===== config.mk =====
export PLATFORM = asap7
export DESIGN_NAME = ahb_master_arbiter
export DESIGN_NICKNAME = d
export VERILOG_FILES = /design/src/rtl/ahb_master_arbiter.sv
export SDC_FILE = /design/constraint.sdc
export NUM_CORES = 1
export LEC_CHECK = 0
export BUFFER_PORTS_ARGS = -buffer_cell BUFx4_ASAP7_75t_R
export CAP_MARGIN = 5
export CORE_MARGIN = 1.2
export CORE_UTILIZATION = 25
export CORNER = BC
export DETAILED_ROUTE_END_ITERATION = 12
export PLACE_DENSITY = 0.65
export SLEW_MARGIN = 0
export SYNTH_ARGS = -nofsm -noshare
export SYNTH_HDL_FRONTEND = slang
export SYNTH_SLANG_ARGS = --single-unit

===== constraint.sdc =====
# times in ps, capacitances in fF
create_clock -name clk -period 220 [get_ports clk]
set_input_delay 44 -clock clk [delete_from_list [all_inputs] [get_ports clk]]
set_output_delay 44 -clock clk [all_outputs]
set_load 2 [all_outputs]

===== src/rtl/ahb_master_arbiter.sv =====
// Round-robin arbiter/sequencer for the shared AHB master port.
// Owners: RC4 engine, edge-detect writer (ED), source-image reader (SI).
// A grant is held for a whole run. MAX_BEATS bounds how long an owner keeps
// the port while another requester waits. Every owner change inserts one
// dead HANDOFF cycle.
module ahb_master_arbiter #(
   parameter int unsigned MAX_BEATS = 16
) (
   input  logic        clk,
   input  logic        n_rst,
   input  logic        rc4_req,
   input  logic        ed_req,
   input  logic        si_req,
   input  logic [31:0] rc4_wdata,
   input  logic [19:0] rc4_pixNum,
   input  logic [1:0]  rc4_mode,
   input  logic [15:0] ed_wdata,
   input  logic [19:0] ed_wpixNum,
   input  logic [19:0] si_rpixNum,
   input  logic [31:0] rdata,
   input  logic        data_feedback,
   output logic        rc4_gnt,
   output logic        ed_gnt,
   output logic        si_gnt,
   output logic [31:0] rc4_rdata,
   output logic [31:0] si_rdata,
   output logic        rc4_dfb,
   output logic        ed_dfb,
   output logic        si_dfb,
   output logic [1:0]  mode,
   output logic [19:0] pixNum,
   output logic [31:0] wdata,
   output logic [1:0]  size,
   output logic        startAddr_sel,
   output logic        busy
);

   typedef enum logic [2:0] {StIdle, StGrantRc4, StGrantEd, StGrantSi, StHandoff} state_e;

   localparam logic [1:0] OwnRc4 = 2'd0;
   localparam logic [1:0] OwnEd  = 2'd1;
   localparam logic [1:0] OwnSi  = 2'd2;

   state_e      state_q, state_d;
   logic [1:0]  last_q, last_d;
   logic [7:0]  beats_q, beats_d;
   logic [8:0]  beats_inc;
   logic        own_req, other_req;
   logic [1:0]  cur_owner;

   // Next GRANT state when searching after the previous owner; the previous
   // owner comes last, so it only wins again when nobody else is asking.
   function automatic state_e rr_pick(input logic [1:0] last_owner, input logic [2:0] req);
      state_e pick;
      pick = StIdle;
      case (last_owner)
         OwnRc4: begin
            if (req[1])      pick = StGrantEd;
            else if (req[2]) pick = StGrantSi;
            else if (req[0]) pick = StGrantRc4;
         end
         OwnEd: begin
            if (req[2])      pick = StGrantSi;
            else if (req[0]) pick = StGrantRc4;
            else if (req[1]) pick = StGrantEd;
         end
         default: begin
            if (req[0])      pick = StGrantRc4;
            else if (req[1]) pick = StGrantEd;
            else if (req[2]) pick = StGrantSi;
         end
      endcase
      return pick;
   endfunction

   assign rc4_gnt = (state_q == StGrantRc4);
   assign ed_gnt  = (state_q == StGrantEd);
   assign si_gnt  = (state_q == StGrantSi);
   assign busy    = rc4_gnt | ed_gnt | si_gnt;

   // Beats and read data reach only the current owner; pulses outside a grant are dropped.
   assign rc4_dfb   = rc4_gnt & data_feedback;
   assign ed_dfb    = ed_gnt & data_feedback;
   assign si_dfb    = si_gnt & data_feedback;
   assign rc4_rdata = rc4_gnt ? rdata : 32'h0;
   assign si_rdata  = si_gnt ? rdata : 32'h0;

   assign cur_owner = ed_gnt ? OwnEd : (si_gnt ? OwnSi : OwnRc4);
   assign own_req   = (rc4_gnt & rc4_req) | (ed_gnt & ed_req) | (si_gnt & si_req);
   assign other_req = rc4_gnt ? (ed_req | si_req) :
                      ed_gnt  ? (rc4_req | si_req) : (rc4_req | ed_req);
   // Includes the pulse arriving this cycle so the budget check sees it.
   assign beats_inc = {1'b0, beats_q} + {8'h00, data_feedback};

   // State, last-owner pointer and beat counter registers.
   always_ff @(posedge clk or negedge n_rst) begin
      if (!n_rst) begin
         state_q <= StIdle;
         last_q  <= OwnSi;
         beats_q <= 8'h00;
      end else begin
         state_q <= state_d;
         last_q  <= last_d;
         beats_q <= beats_d;
      end
   end

   // Arbitration and grant release.
   always_comb begin
      state_d = state_q;
      last_d  = last_q;
      beats_d = beats_q;
      unique case (state_q)
         StIdle, StHandoff: begin
            state_d = rr_pick(last_q, {si_req, ed_req, rc4_req});
         end
         StGrantRc4, StGrantEd, StGrantSi: begin
            if (!own_req || ((beats_inc >= 9'(MAX_BEATS)) && other_req)) begin
               state_d = StHandoff;
               last_d  = cur_owner;
               beats_d = 8'h00;
            end else if (beats_inc >= 9'(MAX_BEATS)) begin
               beats_d = 8'h00;
            end else begin
               beats_d = beats_inc[7:0];
            end
         end
         default: state_d = StIdle;
      endcase
   end

   // Master-side signals driven from the registered owner.
   always_comb begin
      mode          = 2'b00;
      pixNum        = 20'h0;
      wdata         = 32'h0;
      size          = 2'b10;
      startAddr_sel = 1'b0;
      unique case (state_q)
         StGrantRc4: begin
            mode   = rc4_mode;
            pixNum = rc4_pixNum;
            wdata  = rc4_wdata;
         end
         StGrantEd: begin
            mode          = 2'b10;
            pixNum        = ed_wpixNum;
            wdata         = {16'h0000, ed_wdata};
            size          = 2'b01;
            startAddr_sel = 1'b1;
         end
         StGrantSi: begin
            mode   = 2'b01;
            pixNum = si_rpixNum;
         end
         default: ;
      endcase
   end

endmodule


## Word level (Yosys, flattened, before mapping)

Index checks and enable logic that the tools add are counted.

| storage, ports and cells | value |
|---|---|
| bits in registers | 13 |
| logic and storage cells | 57 |
| latch bits | 0 |
| memories | 0 |
| memory bits (read-only) | 0 |
| input bits | 148 |
| RAM bits | 0 |

| operators by class | value |
|---|---|
| $lt $le $gt $ge | 1 |
| shifts and indexed selects | 0 |
| equal/unequal tests | 6 |
| div/mod/pow operators | 0 |
| bitwise gates (word level) | 13 |
| reduce and logical (&&, ||, !) cells | 8 |
| multipliers | 0 |
| add/subtract/negate cells | 1 |
| mux-type cells | 25 |

Operators with widths:

| operator | number |
|---|---|
| 32-bit 2-to-1 mux | 2 |
| 32-bit case mux with 2 select lines | 1 |
| 20-bit case mux with 3 select lines | 1 |
| 2-bit 2-to-1 mux | 11 |
| 8-bit 2-to-1 mux | 2 |
| 3-bit case mux with 2 select lines | 2 |
| 8-bit by 1-bit adder with 9-bit output | 1 |
| 9-bit by 5-bit greater-or-equal comparator with 1-bit output, second input constant | 1 |
| 1-bit OR | 7 |
| 1-bit AND | 6 |
| 3-bit by 2-bit == test with 1-bit output, second input constant | 2 |
| 2-bit case mux with 3 select lines | 1 |
| 1-bit 2-to-1 mux | 4 |
| 3-bit by 1-bit == test with 1-bit output, second input constant | 1 |
| 3-bit == test, second input constant | 1 |
| 3-bit zero test | 1 |
| 3-bit 2-to-1 mux | 1 |
| 3-bit OR reduction | 1 |
| 2-bit by 1-bit == test with 1-bit output, second input constant | 1 |
| 2-bit zero test | 1 |
| 2-bit != test, second input constant | 1 |
| 2-bit AND reduction | 1 |
| 2-bit OR reduction | 1 |
| 1-bit logical AND | 1 |
| other kinds (2) | 2 |

## Logic depth before layout (Yosys ltp)

Gate-level depths: netlist (run 1).

| logic depth | value |
|---|---|
| word-level depth | 8 |
| mapped depth | 7 |

## Worst setup path after synthesis (run 1)

OpenSTA, ideal clock, no wires.

| timing | value |
|---|---|
| path type | register to output |
| start point | register state_q[0] |
| end point | output rc4_rdata[0] |
| cell stages (with the launch flop) | 7 |
| arrival | 175.8 ps |
| slack | 0.2 ps |
| required time | 176.0 ps |
| cell sequence | DFFASRHQNx1 INVx1 BUFx3 AND3x1 BUFx2 BUFx2 AND2x2 |

| on the way | value |
|---|---|
| word-level cells in the longest chain between the ends | 2 |

Ends and longest elaborated chain:

| element | RTL line | RTL |
|---|---|---|
| start: declaration | 44 | `state_e state_q, state_d;` |
| start signal: assignment | 98 | `state_q <= StIdle;` |
| start signal: assignment | 102 | `state_q <= state_d;` |
| 3-bit by 1-bit == test with 1-bit output | 76 | `assign rc4_gnt = (state_q == StGrantRc4);` |
| 32-bit 2-to-1 mux | 85 | `assign rc4_rdata = rc4_gnt ? rdata : 32'h0;` |
| end: declaration | 25 | `output logic [31:0] rc4_rdata,` |

No other way between the ends.

## Worst setup path after layout (run 1)

| timing | value |
|---|---|
| start point | register state_q[1] |
| end point | output rc4_rdata[16] |

The elaborated chain is that of the path after synthesis.

==> metrics.md, run 1 <==
| Metric | Value |
|---|---|
| Post-synthesis sequential element count | 9 |
| Mean instance size in the synthesized netlist | 0.101 um^2 |
| Class of the tightest hold or removal check | in2async |
| Fraction of the mapped netlist area in compound gates | 32.3% |
| Detailed Route WL | 1730 um |
| Residual DRC count | 0 |
| Final-report max-slew violation count | 0 |
| Worst setup slack after layout | -20.8 ps |
| Gate count of the mapped netlist | 297 |
| Normalized max-slew margin | 87.5% |
| Worst IR drop on VDD | 14.0 mV |
| X dimension of the die | 13.4 um |
| Delay of the slowest cell on the worst path | 43 ps |
| Remaining antenna violation count | 0 |
| Post-DP HPWL | 1270 um |
| Violated checks | setup timing |
| Unrepaired setup endpoints after global routing | yes |
| Layout area overhead | 151% |
| Share of cells above drive strength 1 | 82.1% |
| Maximum net fanout on the critical path | 13 |
| Initial core utilization | 25.5% |
| Total standard cell area after synthesis | 30.0 um^2 |
| Final TNS setup | -1838 ps |
| Worst hold margin | 7.87 ps |
| Warnings, synthesis | 1 |
| Worst reg2reg startpoint | state_q[1]$_DFFE_PN0P_ |
| Largest family of logic cells by synthesized area | simple AND/OR/NAND/NOR gates |
| Worst Clk Skew | 1.13 ps |
| Number of sinks on the clock net | 9 |
| Die footprint | 179 um^2 |
| Critical path launch point type | flip-flop |
| Overflow left after global routing | 0 |
| Overall fraction of global-route tracks in use | 10.6% |
| Synthesized-area fraction occupied by adder cells | 0% |
| Endpoint required time on the critical path | 176 ps |
| Cell at the root of the clock tree | BUFx4_ASAP7_75t_R |
| Most area-consuming cells after synthesis | AND2x2_ASAP7_75t_R, DFFASRHQNx1_ASAP7_75t_R, AO21x1_ASAP7_75t_R |
| Number of distinct library cells after synthesis | 28 |
| Register-to-register setup slack | 6 ps |
| Worst R2R Path Depth | 9 |
| Kind of end point of the critical path | output pin |
| Final GP Congestion | 0.564 |
| Post-synthesis share of cell area spent on xor and xnor gates | 0% |
| Via count of the first global-routing pass | 4,129 |
| Synth area leader | AND2x2_ASAP7_75t_R |
| Number of standard-cell rows in the floorplan | 40 |
| Outcome | complete, but fails checks |
| TritonRoute pass-1 iters | 4 |
| DP Area | 60.0 um^2 |
| # hold bufs at CTS | 0 |
| Final Total Pwr | 0.00244 W |
| Endpoint of the lowest-slack register-to-register path | last_q[0]$_DFFE_PN0P_ |
| Shortest period the worst path allows | 241 ps |
| Leading cell type in the layout, fill and taps excluded | BUFx4_ASAP7_75t_R |
| Initial DRC count | 65 |
| Worst path slowest cell | DFFASRHQNx1_ASAP7_75t_R |
| Cell area power density | 32,400 nW/um^2 |
| Share of the synthesized area in the top cell type | 36.4% |
| Critical path type | reg2out |
| Crit path cell chain | BUFx3 > AND3x4 > BUFx6f > BUFx12f > AND2x2 > BUFx4 |
| Total Nets Final | 757 |
| Transition at the pin with the smallest max-transition slack | 40.1 ps |
| Share of the clock period used by the worst path | 109% |
| Arrival @ worst endpoint | 197 ps |
| Maximum root-to-sink buffer count | 2 |
| Number of hold violations in the final report | 0 |
| Count of fill cells added during filler insertion | 588 |
| Global-route wire length before repair | 2410 um |
| Post-synthesis simple-gate area fraction | 45.8% |
| Final cell area excluding filler cells | 75.3 um^2 |
| Vert. Die Dim | 13.4 um |
| Proportion of register bits with asynchronous set or reset after synthesis | 100% |
| Maximum number of pins on one net before global-route repair | 25 |
| Number of H-tree levels | 1 |
| Sequential fraction of the synthesis area | 11.4% |
| Mean routed wirelength per cell | 2.52 um |
| Reported leakage power | 64.8 nW |
| Via count of the routed design | 4,394 |
| Count of input and output buffers | 275 |
| Clock input transition at the sequential cells of the worst setup and hold paths | 11 ps |
| Max Clock Freq | 4150 MHz |
| # IOs | 276 |
| Maxcap violations | 0 |
| Top_reg_cell synth | DFFASRHQNx1_ASAP7_75t_R |
| Core footprint | 118 um^2 |
| Vias per Instance | 6.39 |
| Number of antenna diodes | 0 |
| Number of buffers added by the clock tree synthesis step | 3 |
| Insertion delay to the later sink of the worst-skew pair | 35 ps |
| Number of failing setup endpoints in the final timing report | 126 |
| CTS tree | done |
| Leading cell types in the layout, fill and taps excluded | BUFx4_ASAP7_75t_R, BUFx6f_ASAP7_75t_R, AND2x4_ASAP7_75t_R |
report_power, final:
group          leakage [nW]  switching [W]  internal, W
Clock                 0.272      0.0000229    0.0000382
Sequential            0.974      0.0000195    0.0000818
Combinational          63.5       0.000879      0.00140
Total                  64.8       0.000922      0.00152
synth_stat cells (3+ instances only):
cell	count
AO32x1_ASAP7_75t_R	18
NOR2x1_ASAP7_75t_R	5
DFFASRHQNx1_ASAP7_75t_R	9
OR3x1_ASAP7_75t_R	5
OR2x2_ASAP7_75t_R	4
AO22x1_ASAP7_75t_R	22
AND2x2_ASAP7_75t_R	125
INVx1_ASAP7_75t_R	12
OA211x2_ASAP7_75t_R	4
AND3x1_ASAP7_75t_R	5
NAND2x1_ASAP7_75t_R	3
AND4x1_ASAP7_75t_R	4
BUFx2_ASAP7_75t_R	28
AO21x1_ASAP7_75t_R	34
through the flow:
stage | util [%] | setup WS (ps) | std cells
global route | 64.0 | -24.8 | 688
finish | 64.0 | -20.8 | 688
floorplan | - | 0.209 | 305
detailed placement | 50.9 | 11.0 | 644
CTS | 61.3 | -19.5 | 679
global placement | 50.9 | 14.4 | 644
kinds of logic after synthesis:
logic type / Yosys count
buffers and inverters: 46
flip-flops: 9
other: 1
AND/OR/NAND/NOR: 155
AO/OA/AOI/OAI: 86
sequential cells by signal (all words and copies together) (netlist names):
name	cells
last_q	2
state_q	3
beats_q	4
area by class of cell:
class	instances	area (um^2)	area share, %
Tie cell	9	0.394	0.522
Tap cell	80	2.33	3.10
Clock buffer	4	0.379	0.503
Timing Repair Buffer	331	39.9	52.9
Sequential cell	9	3.41	4.53
Inverter	14	0.714	0.948
Multi-Input combinational cell	241	28.3	37.5
per-layer routing:
layer	share of wire [%]	vias up	global-route usage [%]	routed length, um
M1	-	1635	-	-
M2	33	2191	21.5	575
M3	44	414	20.3	766
M4	13	154	4.62	219
M5	9.8	0	5.69	170
M6	0	0	0	0
M7	0	-	0	0
critical path, delay by kind of cell, from the launching register on:
family,cells,cell delay (ps)
and+or+nand+nor,2,41
DFF,1,43
buffers and inverters,4,74
how the worst max path moves through the flow:
stage                           startpoint       endpoint  cells after the start
detailed placement  state_q[1]$_DFFE_PN0P_         ed_dfb                      5
floorplan           state_q[0]$_DFFE_PN0P_   rc4_rdata[0]                      6
finish              state_q[1]$_DFFE_PN0P_  rc4_rdata[16]                      6
global route        state_q[1]$_DFFE_PN0P_  rc4_rdata[16]                      6
CTS                 state_q[1]$_DFFE_PN0P_      pixNum[4]                      8
global placement    state_q[1]$_DFFE_PN0P_      pixNum[1]                      6
repair_timing:
action | CTS | global route
setup endpoints to repair | 127 | 132
gates resized for setup | 306 | 61
setup buffers | 12 | 15
pin swaps | 65 | 23
cloned | 19 | 0
Power figures use the tool's default switching activity.
==> inputs of run 2 (changes only) <==
--- a/config.mk
+++ b/config.mk
@@ -8,10 +8,10 @@
 export BUFFER_PORTS_ARGS = -buffer_cell BUFx4_ASAP7_75t_R
 export CAP_MARGIN = 5
 export CORE_MARGIN = 1.2
-export CORE_UTILIZATION = 25
+export CORE_UTILIZATION = 33
 export CORNER = BC
 export DETAILED_ROUTE_END_ITERATION = 12
-export PLACE_DENSITY = 0.65
+export PLACE_DENSITY = 0.81
 export SLEW_MARGIN = 0
 export SYNTH_ARGS = -nofsm -noshare
 export SYNTH_HDL_FRONTEND = slang
==> metrics.md, run 2 (synthesis gave the netlist of run 1 again) <==
| Metric | Value |
|---|---|
| Regs by FF count | beats_q x4, state_q x3, last_q x2 |
| DR WL M4 | 275 um (+26%) |
| Count of input and output buffers | 275 (unchanged) |
| Initial core utilization | 34.6% (+9.1 points) |
| Worst setup slack after layout | -12.7 ps (+8.15 ps) |
| Reported leakage power | 50.8 nW (-22%) |
| Total Nets Final | 736 (-2.8%) |
| Final GP Congestion | 0.609 (+8.0%) |
| Die footprint | 143 um^2 (-20%) |
| Number of failing setup endpoints in the final timing report | 110 (-13%) |
| Violated checks | setup timing |
| Final cell area excluding filler cells | 65.5 um^2 (-13%) |
| Worst R2R Path Depth | 8 (-1) |
| Class of the tightest hold or removal check | in2async |
| Share of cells above drive strength 1 | 81.1% (-0.98 points) |
| Endpoint of the lowest-slack register-to-register path | beats_q[0]$_DFFE_PN0P_ |
| Critical path type | reg2out |
| Cell area power density | 31,800 nW/um^2 (-1.9%) |
| Number of buffers added by the clock tree synthesis step | 3 (unchanged) |
| Clock input transition at the sequential cells of the worst setup and hold paths | 15 ps (+4 ps) |
| Share of the clock period used by the worst path | 106% (-3.7 points) |
| Unrepaired setup endpoints after global routing | yes |
| M2 Wirelength | 468 um (-19%) |
| Maximum net fanout on the critical path | 12 (-1) |
| Initial DRC count | 67 (+3.1%) |
| TritonRoute pass-1 iters | 4 (unchanged) |
| Worst IR drop on VDD | 9.40 mV (-33%) |
| Register-to-register setup slack | 9 ps (+3 ps) |
| Max Clock Freq | 4300 MHz (+3.5%) |
| Via count of the first global-routing pass | 3,997 (-3.2%) |
| Number of hold violations in the final report | 0 (unchanged) |
| Outcome | complete, but fails checks |
| Kind of end point of the critical path | output pin |
| Normalized max-slew margin | 76.4% (-11 points) |
| Maximum root-to-sink buffer count | 2 (unchanged) |
| # hold bufs at CTS | 0 (unchanged) |
| Maxcap violations | 0 (unchanged) |
| Insertion delay to the later sink of the worst-skew pair | 29 ps (-6 ps) |
| Overflow left after global routing | 0 (unchanged) |
| Worst reg2reg startpoint | state_q[1]$_DFFE_PN0P_ |
| Number of sinks on the clock net | 9 (unchanged) |
| Vias per Instance | 6.45 (+0.97%) |
| Final-report max-slew violation count | 0 (unchanged) |
| Maximum number of pins on one net before global-route repair | 29 (+16%) |
| X dimension of the die | 11.9 um (-11%) |
| Final Total Pwr | 0.00208 W (-15%) |
| Layout area overhead | 118% |
| Core footprint | 86.8 um^2 (-26%) |
| # IOs | 276 (unchanged) |
| Via count of the routed design | 4,224 (-3.9%) |
| Cell at the root of the clock tree | BUFx2_ASAP7_75t_R |
| Remaining antenna violation count | 0 (unchanged) |
| Vert. Die Dim | 11.9 um (-11%) |
| Shortest period the worst path allows | 233 ps (-8.15 ps) |
| Critical path launch point type | flip-flop |
| Mean routed wirelength per cell | 2.39 um (-5.0%) |
| CTS tree | done |
| Leading cell types in the layout, fill and taps excluded | BUFx4_ASAP7_75t_R, AND2x2_ASAP7_75t_R, AO21x1_ASAP7_75t_R |
| Arrival @ worst endpoint | 189 ps (-8 ps) |
| Overall fraction of global-route tracks in use | 12.1% (+1.5 points) |
| Number of standard-cell rows in the floorplan | 34 (-15%) |
| Largest reg by FF count | beats_q |
| Leading cell type in the layout, fill and taps excluded | BUFx4_ASAP7_75t_R |
| Critical Path Sink | rc4_rdata[5] |
| Detailed Route WL | 1570 um (-9.5%) |
| Total length of routed M3 wires | 671 um (-12%) |
| DP Area | 59.7 um^2 (-0.53%) |
| Endpoint required time on the critical path | 176 ps (about the same) |
| Transition at the pin with the smallest max-transition slack | 75.4 ps (+35.3 ps) |
| Worst Clk Skew | 2.00 ps (+0.869 ps) |
| Residual DRC count | 0 (unchanged) |
| Number of flip-flops in the largest register | 4 (unchanged) |
| Launch point of the critical path | state_q[1]$_DFFE_PN0P_ |
| Number of H-tree levels | 1 (unchanged) |
| Number of antenna diodes | 0 (unchanged) |
| Post-DP HPWL | 1280 um (+1.2%) |
| Global-route wire length before repair | 2170 um (-10%) |
==> run 2: cell count changes in the layout (fill, tap and decap cells not counted), moves of 2 or more <==
cell	change
BUFx12f_ASAP7_75t_R	-6
BUFx6f_ASAP7_75t_R	-73
BUFx2_ASAP7_75t_R	+2
AND2x4_ASAP7_75t_R	-53
BUFx4f_ASAP7_75t_R	-4
AND2x2_ASAP7_75t_R	+53
BUFx4_ASAP7_75t_R	+58
==> run 2: per-layer routing <==
layer | vias up | global-route usage (%)
M7 | - | 0
M6 | 2 | 0
M5 | 2 | 4.96
M4 | 166 | 6.67
M3 | 430 | 24.2
M2 | 2031 | 23.6
M1 | 1593 | -
==> run 2: final cells by class <==
cell class	count	area, um^2
Tap cell	68	1.98
Clock buffer	4	0.452
Inverter	14	0.700
Multi-Input combinational cell	241	25.0
Fill cell	463	21.3
Tie cell	9	0.394
Sequential cell	9	3.41
Timing Repair Buffer	310	33.5
==> run 2: timing repair <==
action | in CTS | in global routing
setup buffers | 6 | 2
cloned | 7 | 3
pin swaps | 3 | 17
gates resized for setup | 61 | 78
endpoints found under the setup margin | 122 | 121
==> run 2: worst max-delay path: stages (launching register included) <==
cell and delay (ps):
DFFASRHQNx1_ASAP7_75t_R 43, BUFx3_ASAP7_75t_R 20, AND3x4_ASAP7_75t_R 28, BUFx3_ASAP7_75t_R 16
BUFx6f_ASAP7_75t_R 15, AND2x2_ASAP7_75t_R 15, BUFx4_ASAP7_75t_R 19
==> run 2: how the worst min path moves through the flow <==
stage / to / slack (ps) / cells after the start / start
after floorplan: last_q[1]$_DFFE_PN1P_ / 18 / 0 / n_rst
after global placement: last_q[1]$_DFFE_PN1P_ / 50 / 1 / n_rst
after detailed placement: last_q[1]$_DFFE_PN1P_ / 50 / 1 / n_rst
after CTS: last_q[0]$_DFFE_PN0P_ / 12 / 1 / n_rst
after global routing: last_q[0]$_DFFE_PN0P_ / 11 / 1 / n_rst
final: last_q[0]$_DFFE_PN0P_ / 12 / 1 / n_rst
==> run 2: through the flow <==
| stage | hold slack (ps) | TNS, ps | std cells | utilization [%] | setup slack, ps |
|---|---|---|---|---|---|
| 2_1_floorplan | 18.2 | 0 | 305 | - | 0.209 |
| 6_report | 11.6 | -833 | 655 | 75.5 | -12.7 |
| 5_1_grt | 10.8 | -1316 | 655 | 75.5 | -17.1 |
| 3_3_place_gp | 49.5 | 0 | 633 | 68.8 | 14.1 |
| 4_1_cts | 11.9 | -608 | 650 | 72.2 | -9.03 |
| 3_5_place_dp | 49.7 | 0 | 633 | 68.8 | 11.3 |
==> run 2: power breakdown <==
group	switching (W)	internal [W]
Sequential	0.0000187	0.0000816
Clock	0.0000238	0.0000487
Combinational	0.000775	0.00113
